`config.mk`:
```
export PLATFORM = asap7
export DESIGN_NAME = fht_stream_io
export DESIGN_NICKNAME = d
export VERILOG_FILES = /design/src/rtl/fht_stream_io.sv
export SDC_FILE = /design/constraint.sdc
export NUM_CORES = 1
export LEC_CHECK = 0
export BUFFER_PORTS_ARGS = -buffer_cell BUFx2_ASAP7_75t_R
export CAP_MARGIN = 15
export CORE_UTILIZATION = 60
export CORNER = TC
export DETAILED_ROUTE_END_ITERATION = 16
export GPL_ROUTABILITY_DRIVEN = 0
export PLACE_DENSITY = 0.88
export RECOVER_POWER = 50
export SLEW_MARGIN = 20
export SYNTH_ARGS = -nofsm -noshare
export SYNTH_HDL_FRONTEND = slang
export SYNTH_SLANG_ARGS = --single-unit
```
`constraint.sdc`:
```
# times in ps, capacitances in fF
create_clock -name iCLK -period 509 [get_ports iCLK]
set_clock_uncertainty 20 [all_clocks]
set_input_delay 25.45 -clock iCLK [delete_from_list [all_inputs] [get_ports iCLK]]
set_output_delay 25.45 -clock iCLK [all_outputs]
set_load 5 [all_outputs]
```
`src/rtl/fht_stream_io.sv`:
```
// Streaming I/O wrapper for the FHT core: scatters input samples over the core RAM banks,
// starts the core, waits for its done edge, then gathers and streams the results in natural order.
module fht_stream_io #(
  parameter int N_PT      = 1024,
  parameter int N_BANK    = 4,
  parameter int A_BIT     = 8,
  parameter int IN_BIT    = 15,
  parameter int D_BIT     = 16,
  parameter int SIGNED_IN = 1,
  parameter int RD_LAT    = 1,
  parameter int CONT      = 0
) (
  input  logic                      iCLK,
  input  logic                      iRESET,
  input  logic                      iS_VALID,
  input  logic [IN_BIT-1:0]         iS_DATA,
  output logic                      oS_READY,
  output logic                      oM_VALID,
  output logic [D_BIT-1:0]          oM_DATA,
  output logic                      oM_LAST,
  input  logic                      iM_READY,
  output logic [N_BANK-1:0]         oCORE_WE,
  output logic [D_BIT-2:0]          oCORE_DATA,
  output logic [A_BIT-1:0]          oCORE_ADDR_WR,
  output logic [N_BANK*A_BIT-1:0]   oCORE_ADDR_RD,
  input  logic [N_BANK*D_BIT-1:0]   iCORE_DATA,
  output logic                      oCORE_START,
  input  logic                      iCORE_RDY,
  output logic                      oBUSY
);

  localparam int B_BIT = $clog2(N_BANK);
  localparam int C_BIT = $clog2(N_PT);
  localparam int W1    = D_BIT - 1;
  localparam logic [1:0] LAT = 2'(RD_LAT);

  localparam logic [2:0] S_IDLE   = 3'd0;
  localparam logic [2:0] S_LOAD   = 3'd1;
  localparam logic [2:0] S_START  = 3'd2;
  localparam logic [2:0] S_RUN    = 3'd3;
  localparam logic [2:0] S_UNLOAD = 3'd4;

  // Offset-binary input is made two's complement by flipping the MSB, then sign-extended.
  function automatic logic [W1-1:0] conv(input logic [IN_BIT-1:0] s);
    logic signed [IN_BIT-1:0] t;
    t = s;
    if (SIGNED_IN == 0) t[IN_BIT-1] = ~s[IN_BIT-1];
    return W1'(t);
  endfunction

  logic [2:0]               state_q, state_d;
  logic                     rdy_q;
  logic [C_BIT-1:0]         cnt_q;
  logic [N_BANK-1:0]        we_q;
  logic [W1-1:0]            wdat_q;
  logic [A_BIT-1:0]         waddr_q;
  logic                     guard_q, prev_q;
  logic [A_BIT-1:0]         raddr_q;
  logic [1:0]               age_q;
  logic                     rdone_q;
  logic [N_BANK*D_BIT-1:0]  gath_q;
  logic                     gvld_q;
  logic [B_BIT-1:0]         bsel_q;
  logic [C_BIT-1:0]         ocnt_q;

  logic acc, beat, glast, olast, cap, rise;

  assign acc   = iS_VALID & rdy_q;
  assign beat  = gvld_q & iM_READY;
  assign glast = beat && (bsel_q == B_BIT'(N_BANK - 1));
  assign olast = beat && (ocnt_q == C_BIT'(N_PT - 1));
  assign rise  = guard_q & iCORE_RDY & ~prev_q;
  // A new bank row is captured only once its address has been stable for RD_LAT cycles
  // and the gather register is empty or handing over its last word this cycle.
  assign cap   = (state_q == S_UNLOAD) && !rdone_q && (age_q == LAT) && (!gvld_q || glast);

  always_comb begin
    state_d = state_q;
    case (state_q)
      S_IDLE:   if (acc) state_d = S_LOAD;
      S_LOAD:   if (acc && cnt_q == C_BIT'(N_PT - 1)) state_d = S_START;
      S_START:  state_d = S_RUN;
      S_RUN:    if (rise) state_d = S_UNLOAD;
      S_UNLOAD: if (olast) state_d = (CONT != 0) ? S_LOAD : S_IDLE;
      default:  state_d = S_IDLE;
    endcase
  end

  always_ff @(posedge iCLK or negedge iRESET) begin
    if (!iRESET) begin
      state_q <= S_IDLE;
      rdy_q   <= 1'b0;
      cnt_q   <= '0;
      we_q    <= '0;
      wdat_q  <= '0;
      waddr_q <= '0;
      guard_q <= 1'b0;
      prev_q  <= 1'b0;
      raddr_q <= '0;
      age_q   <= '0;
      rdone_q <= 1'b0;
      gath_q  <= '0;
      gvld_q  <= 1'b0;
      bsel_q  <= '0;
      ocnt_q  <= '0;
    end else begin
      state_q <= state_d;
      rdy_q   <= (state_d == S_IDLE) || (state_d == S_LOAD);
      we_q    <= '0;
      if (acc) begin
        cnt_q   <= cnt_q + 1'b1;
        we_q    <= N_BANK'(1) << cnt_q[B_BIT-1:0];
        waddr_q <= cnt_q[B_BIT +: A_BIT];
        wdat_q  <= conv(iS_DATA);
      end
      // The done edge only counts from the second cycle after the start strobe.
      prev_q  <= iCORE_RDY;
      guard_q <= (state_q == S_RUN);
      if (state_q == S_UNLOAD) begin
        if (cap) begin
          raddr_q <= raddr_q + 1'b1;
          age_q   <= '0;
          if (raddr_q == {A_BIT{1'b1}}) rdone_q <= 1'b1;
        end else if (age_q != LAT) begin
          age_q <= age_q + 1'b1;
        end
      end else begin
        raddr_q <= '0;
        age_q   <= '0;
        rdone_q <= 1'b0;
      end
      if (cap) begin
        gath_q <= iCORE_DATA;
        gvld_q <= 1'b1;
        bsel_q <= '0;
      end else if (beat) begin
        bsel_q <= bsel_q + 1'b1;
        if (glast) gvld_q <= 1'b0;
      end
      if (beat) ocnt_q <= ocnt_q + 1'b1;
    end
  end

  assign oS_READY      = rdy_q;
  assign oM_VALID      = gvld_q;
  assign oM_DATA       = gath_q[int'(bsel_q)*D_BIT +: D_BIT];
  assign oM_LAST       = gvld_q && (ocnt_q == C_BIT'(N_PT - 1));
  assign oCORE_WE      = we_q;
  assign oCORE_DATA    = wdat_q;
  assign oCORE_ADDR_WR = waddr_q;
  assign oCORE_ADDR_RD = {N_BANK{raddr_q}};
  assign oCORE_START   = (state_q == S_START);
  assign oBUSY         = (state_q != S_IDLE);

endmodule

```
Yosys cells after proc, flatten, opt, wreduce, memory -nomap -nowiden --
Cells that the tools add are included.
Operators by class: reductions and logical operators 18, $lt $le $gt $ge 0, bitwise logic cells 5, multipliers 0, equality and inequality tests 14, mux-type cells 19, add/subtract/negate cells 5, div/mod/pow operators 0, shifts and indexed selects 2
Operator list (number):
- variable part select 64 x 7 -> 16 bit | 1
- adder 10 x 1 -> 10 bit (second input constant) | 2
- equality test 10 bit (second input constant) | 2
- 2-to-1 mux 8 bit | 2
- case mux 3 bit (5 select lines) | 1
- 2-to-1 mux 3 bit | 4
- 2-to-1 mux 2 bit | 5
- adder 8 x 1 -> 8 bit (second input constant) | 1
- equality test 8 bit (second input constant) | 1
- logical AND 1 bit | 7
- equality test 3 x 1 -> 1 bit (second input constant) | 2
- equality test 3 x 2 -> 1 bit (second input constant) | 2
- zero test 3 bit | 2
- 2-to-1 mux 1 bit | 6
- adder 2 x 1 -> 2 bit (second input constant) | 2
- AND 1 bit | 4
- 2-to-1 mux 4 bit | 1
- inequality test 2 x 1 -> 1 bit (second input constant) | 2
- AND reduction 2 bit | 2
- nonzero test 2 bit | 2
- << shifter 1 x 2 -> 4 bit (first input constant) | 1
- equality test 3 bit (second input constant) | 1
- inequality test 3 x 2 -> 1 bit (second input constant) | 1
- nonzero test 3 bit | 1
- 6 further kinds | 8
Storage, ports and cells: memories 0, bits in writable memories 0, bits in latches 0, register bits 131, memory bits (read-only) 0, output and inout bits 80, word-level logic and storage cells 78

Longest topological paths before layout --
Gate-level depths: netlist of the first run.
word-level depth 6, depth in mapped cells 7

Worst setup path before layout of the first run --
OpenSTA, ideal clock, no wires.
path type register to register, from reg cnt_q[0], to reg cnt_q[8], clock period less this slack 284.6 ps, slack 224.4 ps, arrival time 245.7 ps, library setup time 18.9 ps, buffers on the path 0, stages on the path, launching flop included 5, cell sequence DFFASRHQNx1 > OR3x1 > OR5x1 > OR4x1 > XOR2x2
Between the ends: longest elaborated chain between the ends 1
Ends and longest elaborated chain:
- start, declared | RTL line 53 | logic [C_BIT-1:0] cnt_q;
- start signal, assigned | RTL line 111 | cnt_q <= cnt_q + 1'b1;
- adder 10 x 1 -> 10 bit | RTL line 111
No other way between the ends. A chain may end at the register's enable or synchronous reset.

Worst setup path in the final report of the first run --
from reg bsel_q[1], to out oM_DATA[4]
Between the ends: longest elaborated chain between the ends 1
Ends and longest elaborated chain:
- start, declared | RTL line 63 | logic [B_BIT-1:0] bsel_q;
- start signal, assigned | RTL line 137 | bsel_q <= bsel_q + 1'b1;
- variable part select 64 x 7 -> 16 bit | RTL line 146 | assign oM_DATA = gath_q[int'(bsel_q)*D_BIT +: D_BIT];
- end, declared | RTL line 19 | output logic [D_BIT-1:0] oM_DATA,
No other way between the ends.

==> flow_metrics.env, run 1 <==
export IMPL_status="finished, violations left"
export IMPL_violations="slew limit"
export IMPL_seq_area_sq_um=49.7
export IMPL_route_detailed_drc=0
export IMPL_fin_tns_setup_ps=0
export IMPL_areaGrowthSynthToFinish_pct=39.8
export IMPL_num_antenna_cells=0
export IMPL_start_util_pct=60.7
export IMPL_cap_violations=0
export IMPL_grt_pass1_wl_um=3720
export IMPL_cts_tree="done"
export IMPL_reg2regPathDepth=6
export IMPL_grt_use_total_pct=13.5
export IMPL_cp_max_fo=64
export IMPL_crit_buf_inv=2
export IMPL_async_flop_share_pct=100
export IMPL_vdd_drop_max_mv=2.94
export IMPL_crit_chain="BUFx3 -> NOR2x1 -> AO21x1 -> AO21x1 -> BUFx2"
export IMPL_power_density_nw_per_um2=7490
export IMPL_rsz0062_at_grt="no"
export IMPL_core_sq_um=162
export IMPL_via_per_inst=6.67
export IMPL_ys_ff_latch=131
export IMPL_timing_rr_end="gath_q[55]$_DFFE_PN0P_"
export IMPL_synth_cell_type_count=34
export IMPL_slew_violations=91
export IMPL_slew_headroom_pct=-32.1
export IMPL_min_period_ps=442
export IMPL_crit_top_cell="AO21x1"
export IMPL_hpwl_um=1430
export IMPL_min_delay_start="iS_DATA[4]"
export IMPL_clockBufferDepth=2
export IMPL_finalCritPeriodShare_pct=86.9
export IMPL_maxUsedRoutingLayer="M5"
export IMPL_synth_area_leaders="DFFASRHQNx1 51%, OA21x2 8.2%, OR3x1 7.0%, INVx1 5.1%, AO21x1 4.8%"
export IMPL_synth_top_area_share_pct=50.5
export IMPL_vias=8700
export IMPL_crit_family="buffers and inverters"
export IMPL_synth_simple_area_share_pct=18.5
export IMPL_worstMarginPinSlew_ps=423
export IMPL_critPathCaptureType="output pin"
export IMPL_synth_compound_area_share_pct=17.2
export IMPL_wl_m3_um=1400
export IMPL_io_buffer_count=163
export IMPL_critical_path_class="flop to output pin"
export IMPL_cts_root_buf="BUFx4"
export IMPL_drive_gt1_share_pct=48.3
export IMPL_multiInputGateArea_sq_um=37.7
export IMPL_drt_initial_drc_count=334
export IMPL_worstHoldEndpoint="oCORE_DATA[4]$_DFFE_PN0P_"
export IMPL_fp_dieH_um=14.8
export IMPL_nFillCells=572
export IMPL_synth_fa_ha_area_share_pct=0
export IMPL_max_stage_delay_ps=93
export IMPL_critical_path_slowest_cell="BUFx3"
export IMPL_grt_max_degree=91
export IMPL_wirelength_m2_um=710
export IMPL_wl_um=2620
export IMPL_utilization_pct=84.9
export IMPL_synthXorXnorAreaFrac_pct=2.78
export IMPL_first_global_vias=7688
export IMPL_dieArea_sq_um=219
export IMPL_cts_buffers=17
export IMPL_hold_depth=5
export IMPL_cp_start_kind="flop"
export IMPL_yosysSeqAreaShare_pct=50.5
export IMPL_setup_viol=0
export IMPL_ff2ff_setup_slack_ps=119
export IMPL_final_nets=1285
export IMPL_grt_overflow=0
export IMPL_synth_main_ff_cell="DFFASRHQNx1"
export IMPL_dr_pass1_iters=4
export IMPL_wl_m4_um=398
export IMPL_ant_nets=0
export IMPL_path_clk_slew_ps=14
export IMPL_netlist_instances=692
export IMPL_hold_viol_final=0
export IMPL_row_count=47
export IMPL_routedWlPerCell_um=2.01
export IMPL_critPathRequiredTime_ps=464
export IMPL_syn_area_sq_um=98.2
export IMPL_whs_ps=3.61
export IMPL_io_pins=164
export IMPL_htreeDepth=4
export IMPL_max_freq_mhz=2260
export IMPL_min_path_type="primary input to flop"
export IMPL_p_leak_uw=0.112
export IMPL_synth_warnings=1
export IMPL_die_w_um=14.8
export IMPL_cts_sinks=131
export IMPL_cp_arrival_ps=397
export IMPL_yosysTopAreaCell="DFFASRHQNx1"
export IMPL_synth_comb_area_leader="simple AND/OR/NAND/NOR gates"
export IMPL_synth_area_per_cell_sq_um=0.142
export IMPL_clk_latency_ps=84
export IMPL_r2r_start="oM_VALID$_DFFE_PN0P_"
==> layout make-up <==
class                      count  share of cell area, %
clock buffer                  27                   3.51
tie                          131                   4.17
tap                           94                   2.00
clock inverter                 2                  0.117
inverter                     117                   3.74
timing repair buffer         427                   22.8
sequential                   131                   36.2
multi-input combinational    376                   27.5
==> registers in the layout, summed over array words and instances, names as in the netlist <==
signal,count
gath_q,64
age_q,2
oCORE_DATA,15
oCORE_ADDR_WR,8
cnt_q,10
ocnt_q,10
bsel_q,2
rdone_q,1
prev_q,1
oCORE_WE,4
raddr_q,8
oM_VALID,1
state_q,3
oS_READY,1
guard_q,1
==> synth_stat cells, types with 2 or more instances <==
| library cell | instances |
|---|---|
| BUFx2 | 52 |
| NOR2x1 | 22 |
| AO21x1 | 54 |
| NAND2x1 | 30 |
| AND2x2 | 4 |
| INVx1 | 115 |
| OR3x1 | 79 |
| OR5x1 | 10 |
| XOR2x2 | 13 |
| BUFx6f | 5 |
| OR4x1 | 7 |
| OR2x2 | 4 |
| AND5x1 | 4 |
| OA31x2 | 2 |
| OA21x2 | 79 |
| OA211x2 | 16 |
| BUFx3 | 9 |
| AND3x1 | 32 |
| DFFASRHQNx1 | 131 |
| XNOR2x2 | 4 |
| AND2x4 | 2 |
| AOI211x1 | 3 |
| AOI21x1 | 2 |
| AO31x2 | 3 |
==> through the flow <==
| step | power [uW] | setup WS (ps) | area [sq um] | cells |
|---|---|---|---|---|
| CTS | 1010 | 83.5 | 134 | 1257 |
| detailed placement | 680 | 155 | 114 | 1018 |
| global route | 1050 | 55.9 | 137 | 1305 |
| finish | 1030 | 66.9 | 137 | 1305 |
| global placement | 676 | 157 | 114 | 1018 |
| floorplan | 603 | 224 | 104 | 822 |
==> power by group <==
group | total (uW) | internal, uW | switching, uW
Combinational | 385 | 169 | 216
Sequential | 337 | 287 | 49.9
Clock | 307 | 192 | 115
Total | 1030 | 648 | 381
==> per-layer routing <==
metal	up-vias	track usage (%)
M6	0	0
M4	127	4.71
M7	-	0
M5	0	4.05
M1	3148	-
M3	913	29.5
M2	4512	27.8
==> logic make-up (layout without fill, tap and decap cells) <==
| family | count (synthesis) | count (layout) |
|---|---|---|
| buffers and inverters | 184 | 573 |
| AND/OR/NAND/NOR | 197 | 197 |
| flip-flops | 131 | 131 |
| AO/OA/AOI/OAI | 162 | 162 |
| other | 1 | 131 |
| XOR/XNOR | 17 | 17 |
==> repair_timing <==
| item | 4_1_cts | 5_1_grt |
|---|---|---|
| hold buffers | 210 | 48 |
| endpoints found under the hold margin | 180 | 22 |
| endpoints found under the setup margin | 0 | 0 |
| setup buffers | 0 | 0 |
==> worst register-to-register path, stage delays in order (launching register included) <==
cell	delay [ps]
DFFASRHQNx1	83
INVx1	40
OA31x2	100
BUFx6f	60
OR3x1	25
BUFx2	18
OA21x2	23
==> cell usage in the layout (no fill, tap or decap), types with 2 or more instances in the layout <==
cell / instances
BUFx3: 3
AO21x1: 54
XOR2x2: 13
AND3x1: 32
TIEHIx1: 131
XNOR2x2: 4
BUFx2: 425
OA21x2: 79
OR5x1: 10
AND2x2: 5
OA31x2: 2
AND5x1: 4
BUFx4: 2
AOI211x1: 3
AOI21x1: 2
NOR2x1: 22
NAND2x1: 30
BUFx8: 2
OA211x2: 16
DFFASRHQNx1: 131
AO31x2: 3
OR3x1: 79
BUFx10: 20
OR4x1: 7
INVx1: 116
BUFx6f: 2
OR2x2: 4
==> worst max-delay path by stage <==
stage                                from                   end  slack [ps]  depth (start not counted)
finish              bsel_q[1]$_DFFE_PN0P_            oM_DATA[4]          67                          5
global route        bsel_q[1]$_DFFE_PN0P_           oM_DATA[10]          56                          5
CTS                 bsel_q[1]$_DFFE_PN0P_            oM_DATA[0]          84                          5
detailed placement   state_q[1]$_DFF_PN0_  age_q[0]$_DFFE_PN0P_         155                          5
floorplan            cnt_q[0]$_DFFE_PN0P_  cnt_q[8]$_DFFE_PN0P_         224                          4
global placement     state_q[1]$_DFF_PN0_  age_q[0]$_DFFE_PN0P_         157                          5
Note: power is estimated with default switching activity, not from simulation.
==> inputs of run 2 (changes only) <==
ABC_AREA = 1   (was unset)
CTS_CLUSTER_DIAMETER = 15   (was unset)
PLACE_DENSITY = 0.89   (was 0.88)
REMOVE_ABC_BUFFERS = 1   (was unset)
==> run 2 against run 1 <==
- the flow now finishes without violations
- fmax fell by 5.2%
- area after synthesis fell by 4.5%
- sequential cell count stayed put
- clock power grew 6.8%
- largest cell class unchanged
==> flow_metrics.env, run 2 <==
export IMPL_grt_use_total_pct=13.6
export IMPL_wl_um=3090
export IMPL_grt_max_degree=75
export IMPL_clk_latency_ps=85
export IMPL_hpwl_um=1310
export IMPL_rsz0062_at_grt="no"
export IMPL_async_flop_share_pct=100
export IMPL_synth_simple_area_share_pct=16.5
export IMPL_worstMarginPinSlew_ps=276
export IMPL_synth_warnings=1
export IMPL_synth_top_area_share_pct=52.9
export IMPL_stdcell_area_sq_um=138
export IMPL_grt_overflow=0
export IMPL_critical_path_class="flop to output pin"
export IMPL_htreeDepth=4
export IMPL_layout_commonest_cell="BUFx2"
export IMPL_start_util_pct=60.6
export IMPL_min_delay_start="iCORE_DATA[52]"
export IMPL_cap_violations=0
export IMPL_netlist_instances=637
export IMPL_slew_headroom_pct=13.7
export IMPL_wirelength_m2_um=741
export IMPL_vias=9252
export IMPL_startpoint="bsel_q[0]$_DFFE_PN0P_"
export IMPL_syn_area_sq_um=93.8
export IMPL_placed_cell_area_sq_um=110
export IMPL_cts_tree="done"
export IMPL_synth_cell_type_count=30
export IMPL_synth_main_ff_cell="DFFASRHQNx1"
export IMPL_status="completed"
export IMPL_cp_arrival_ps=421
export IMPL_drive_gt1_share_pct=46.1
export IMPL_die_w_um=14.5
export IMPL_yosysSeqAreaShare_pct=52.9
export IMPL_dieArea_sq_um=210
export IMPL_drt_initial_drc_count=270
export IMPL_place_ws_ps=109
export IMPL_power_density_nw_per_um2=7230
export IMPL_wl_m3_um=1670
export IMPL_grt_pass1_wl_um=3650
export IMPL_io_buffer_count=163
export IMPL_ctsResizeCount=0
export IMPL_vdd_drop_max_mv=2.64
export IMPL_row_count=46
export IMPL_cts_hold_buf=203
export IMPL_ys_ff_latch=131
export IMPL_via_per_inst=7.06
export IMPL_final_cell_mix="470 x BUFx2, 131 x DFFASRHQNx1, 131 x TIEHIx1"
export IMPL_cp_start_kind="flop"
export IMPL_finalCritPeriodShare_pct=91.6
export IMPL_path_clk_slew_ps=15
export IMPL_ant_nets=0
export IMPL_final_nets=1290
export IMPL_critPathRequiredTime_ps=464
export IMPL_finalNonFillerCells=1311
export IMPL_route_detailed_drc=0
export IMPL_hold_viol_final=0
export IMPL_dp_cells=976
export IMPL_cts_root_buf="BUFx4"
export IMPL_synth_area_leaders="DFFASRHQNx1 53%, AO21x1 8.9%, NOR2x1 7.9%, INVx1 4.2%, AND3x1 4.0%"
export IMPL_min_period_ps=466
export IMPL_min_path_type="primary input to flop"
export IMPL_io_pins=164
export IMPL_yosysTopAreaCell="DFFASRHQNx1"
export IMPL_postCtsSetupBuffers=0
export IMPL_num_antenna_cells=0
export IMPL_synth_most_common_cell="DFFASRHQNx1"
export IMPL_routedWlPerCell_um=2.36
export IMPL_cp_max_fo=20
export IMPL_p_leak_uw=0.109
export IMPL_synth_area_per_cell_sq_um=0.147
export IMPL_synth_compound_area_share_pct=19.3
export IMPL_wl_m4_um=435
export IMPL_dr_pass1_iters=6
export IMPL_core_sq_um=155
export IMPL_setup_viol=0
export IMPL_largest_reg_flops=64
export IMPL_synthXorXnorAreaFrac_pct=2.22
export IMPL_cts_buffers=17
export IMPL_critPathCaptureType="output pin"
export IMPL_fp_dieH_um=14.5
export IMPL_slew_violations=0
export IMPL_r2r_start="bsel_q[0]$_DFFE_PN0P_"
export IMPL_yosys_top_cells_count="131 x DFFASRHQNx1, 95 x AO21x1, 90 x INVx1"
export IMPL_areaGrowthSynthToFinish_pct=46.7
export IMPL_first_global_vias=7657
export IMPL_clockBufferDepth=2
export IMPL_top_register="gath_q"
export IMPL_cts_sinks=131
export IMPL_max_freq_mhz=2140
export IMPL_synth_fa_ha_area_share_pct=0
export IMPL_synth_comb_area_leader="compound AO/OA/AOI/OAI gates"
export IMPL_setup_slack_ps=42.5
run 2: changes by cell type after synthesis, sizes merged, moves of 11 or more:
cell   delta
AO221    +16
AOI21    +21
AND3     +11
OA21     -70
OAI21    +12
AO21     +61
NAND2    -13
INV      -23
OR3      -73
BUF      -15
OA211    -16
NOR2     +65
run 2: cell type report:
cell class / instances / area [sq um]
sequential: 131 / 49.7
multi-input combinational: 359 / 35.6
timing repair buffer: 472 / 34.5
fill: 455 / 17.2
tie: 131 / 5.73
clock buffer: 27 / 4.93
inverter: 94 / 4.18
tap: 92 / 2.68
clock inverter: 5 / 0.423
run 2: path summary, 6_finish.rpt:
kind,to,slack [ps],depth (start not counted)
min in group asynchronous,gath_q[47]$_DFFE_PN0P_,18,7
max,oM_DATA[15],43,5
min,gath_q[52]$_DFFE_PN0P_,6,6
min reg2reg,rdone_q$_DFFE_PN0P_,45,1
max in group asynchronous,cnt_q[6]$_DFFE_PN0P_,272,8
max reg2reg,gath_q[13]$_DFFE_PN0P_,64,8
run 2: critical path, stage by stage (launching register included):
cell and delay, ps:
DFFASRHQNx1 55, BUFx3 41, INVx2 63, NOR2x1 84
AO221x1 52, BUFx2 29
run 2: report_power, final:
part | switching, uW | internal, uW | total [uW]
combinational | 204 | 142 | 346
clock | 129 | 199 | 328
sequential | 37.1 | 284 | 321
total | 370 | 625 | 996
run 2: cells by family after synthesis:
kind of cell | after synthesis
AOI/OAI and AO/OA | 178
buffers and inverters | 146
and+or+nand+nor | 168
other | 1
xor gates and xnor gates | 13
DFF | 131
run 2: stage by stage:
step	TNS, ps	util (%)	power (uW)	hold WS [ps]
6_report	0	88.9	996	5.83
2_1_floorplan	-2876	-	544	-15.7
3_3_place_gp	0	71.3	614	12.3
5_1_grt	0	88.9	1010	2.21
3_5_place_dp	0	71.3	619	12.4
4_1_cts	0	84.3	958	-45.5
run 2: layer usage:
metal / part of all wire [%] / vias up / GRT usage, %
M1: - / 3049 / -
M2: 24 / 4676 / 26.7
M3: 54 / 1256 / 30.3
M4: 14 / 259 / 3.34
M5: 7.8 / 8 / 6.06
M6: 0.13 / 4 / 0
M7: 0.16 / - / 0
==> inputs of run 3 (changes only) <==
CELL_PAD_IN_SITES_DETAIL_PLACEMENT = 0   (was unset)
CELL_PAD_IN_SITES_GLOBAL_PLACEMENT = 1   (was unset)
CORE_UTILIZATION = 47   (was 60)
PLACE_DENSITY = 0.88   (was 0.89)
==> run 3 against run 2 <==
- hold slack worse by 1.5 ps
- the run now ends with slew limit unresolved
- power down 4.5%
- combinational power down 5%
- clock power down 8.2%
- count of clock-buffer cells in the layout down 6
- critical path depth down 1
- sequential power about the same
- first-iteration DRC count down 43%
==> flow_metrics.env, run 3 (synthesized netlist as in run 2, its figures left out) <==
export IMPL_cts_buffers=17
export IMPL_min_delay_start="iCORE_DATA[33]"
export IMPL_cp_start_kind="flop"
export IMPL_r2r_start="bsel_q[0]$_DFFE_PN0P_"
export IMPL_m4_usage_pct=2.87
export IMPL_slew_violations=28
export IMPL_hold_viol_final=0
export IMPL_cap_violations=0
export IMPL_htreeDepth=4
export IMPL_use_m2_pct=21.2
export IMPL_setup_slack_ps=33.5
export IMPL_io_buffer_count=163
export IMPL_min_path_type="primary input to flop"
export IMPL_drive_gt1_share_pct=46.1
export IMPL_clkPwrFrac_pct=31.6
export IMPL_place_ws_ps=79.2
export IMPL_seq_power_share_pct=33.9
export IMPL_dr_pass1_iters=4
export IMPL_grt_max_degree=72
export IMPL_routedWlPerCell_um=1.69
export IMPL_slew_headroom_pct=-2.06
export IMPL_largest_reg_flops=64
export IMPL_cp_max_fo=17
export IMPL_swShare_pct=37.2
export IMPL_dp_cells=988
export IMPL_cts_tree="done"
export IMPL_clockBufferDepth=2
export IMPL_utilization_pct=69.5
export IMPL_cts_root_buf="BUFx4"
export IMPL_p_sw_uw=354
export IMPL_final_nets=1289
export IMPL_status="finished, violations left"
export IMPL_grt_busiest_layer="M2"
export IMPL_core_sq_um=198
export IMPL_critPathCaptureType="output pin"
export IMPL_fin_tns_setup_ps=0
export IMPL_fp_dieH_um=16.1
export IMPL_postCtsSetupBuffers=0
export IMPL_io_pins=164
export IMPL_setup_viol=0
export IMPL_drt_initial_drc_count=154
export IMPL_grt_use_total_pct=9.78
export IMPL_p_comb_share_pct=34.5
export IMPL_nFillCells=957
export IMPL_min_period_ps=476
export IMPL_wl_um=2240
export IMPL_critPathRequiredTime_ps=464
export IMPL_row_count=52
export IMPL_areaGrowthSynthToFinish_pct=46.6
export IMPL_die_w_um=16.1
export IMPL_route_detailed_drc=0
export IMPL_hpwl_um=1330
export IMPL_vias=7989
export IMPL_cp_arrival_ps=430
export IMPL_violations="slew limit"
export IMPL_p_leak_uw=0.109
export IMPL_first_global_vias=7172
export IMPL_cts_sinks=131
export IMPL_grt_overflow=0
export IMPL_use_m3_pct=20.2
export IMPL_ant_nets=0
export IMPL_layout_commonest_cell="BUFx2"
export IMPL_vdd_drop_max_mv=2.54
export IMPL_start_util_pct=47.4
export IMPL_grt_pass1_wl_um=3340
export IMPL_max_freq_mhz=2100
export IMPL_clk_latency_ps=83
export IMPL_critical_path_class="flop to output pin"
export IMPL_startpoint="bsel_q[0]$_DFFE_PN0P_"
export IMPL_dieArea_sq_um=260
export IMPL_path_clk_slew_ps=16
export IMPL_final_cell_mix="467 x BUFx2, 131 x DFFASRHQNx1, 131 x TIEHIx1"
export IMPL_finalCritPeriodShare_pct=93.4
export IMPL_num_antenna_cells=0
export IMPL_worstMarginPinSlew_ps=327
export IMPL_via_per_inst=6.04
export IMPL_power_density_nw_per_um2=6910
export IMPL_internal_power_uw=597
export IMPL_rsz0062_at_grt="no"
export IMPL_finalNonFillerCells=1322
export IMPL_top_register="gath_q"
[run 3: cell types whose count changed in the layout (fill, tap and decap cells not counted), sizes merged]
cell	change
BUF	-7
INV	+6
[run 3: layer usage]
layer  part of all wire (%)  wire length (um)
M2                       33               747
M3                       52              1160
M4                      9.6               216
M5                      5.2               116
M6                        0                 0
M7                        0                 0
[run 3: what timing repair did]
item                       CTS  global route
setup endpoints to repair    0             0
hold endpoints to repair   160            74
hold buffers               207            95
[run 3: worst max-delay path, stage by stage, from the launching register on]
cell and delay, ps:
DFFASRHQNx1 99, INVx2 78, NOR2x1 80, AO221x1 54, BUFx2 31
[run 3: metrics by stage]
step                total power [uW]  cell area [sq um]  hold WS [ps]
finish                           951                138          4.37
global placement                 618                111          12.3
detailed placement               620                111          12.8
global route                     978                138          1.42
floorplan                        544               95.2         -15.7
CTS                              941                131         -45.9
[run 3: worst paths after layout]
check | cells past startpoint | to | slack, ps
min | 6 | gath_q[33]$_DFFE_PN0P_ | 4
min in group asynchronous | 7 | gath_q[49]$_DFFE_PN0P_ | 69
max | 4 | oM_DATA[15] | 33
min reg2reg | 1 | rdone_q$_DFFE_PN0P_ | 43
max in group asynchronous | 6 | oCORE_DATA[11]$_DFFE_PN0P_ | 320
max reg2reg | 7 | raddr_q[6]$_DFFE_PN0P_ | 73
[run 3: power by group through the flow]
stage | clock network [uW] | logic [uW] | registers, uW
finish | 301 | 328 | 322
detailed placement | 0 | 292 | 328
global route | 312 | 342 | 325
global placement | 0 | 291 | 327
CTS | 302 | 317 | 322
floorplan | 0 | 219 | 325
[run 3: area by class of cell]
class | count | area, sq um | area share, %
Sequential cell | 131 | 49.7 | 36.1
Tap cell | 104 | 3.03 | 2.20
Inverter | 94 | 4.18 | 3.04
Timing Repair Buffer | 471 | 34.4 | 25.0
Multi-Input combinational cell | 359 | 35.6 | 25.9
Tie cell | 131 | 5.73 | 4.17
Clock inverter | 11 | 0.933 | 0.678
Clock buffer | 21 | 3.99 | 2.90
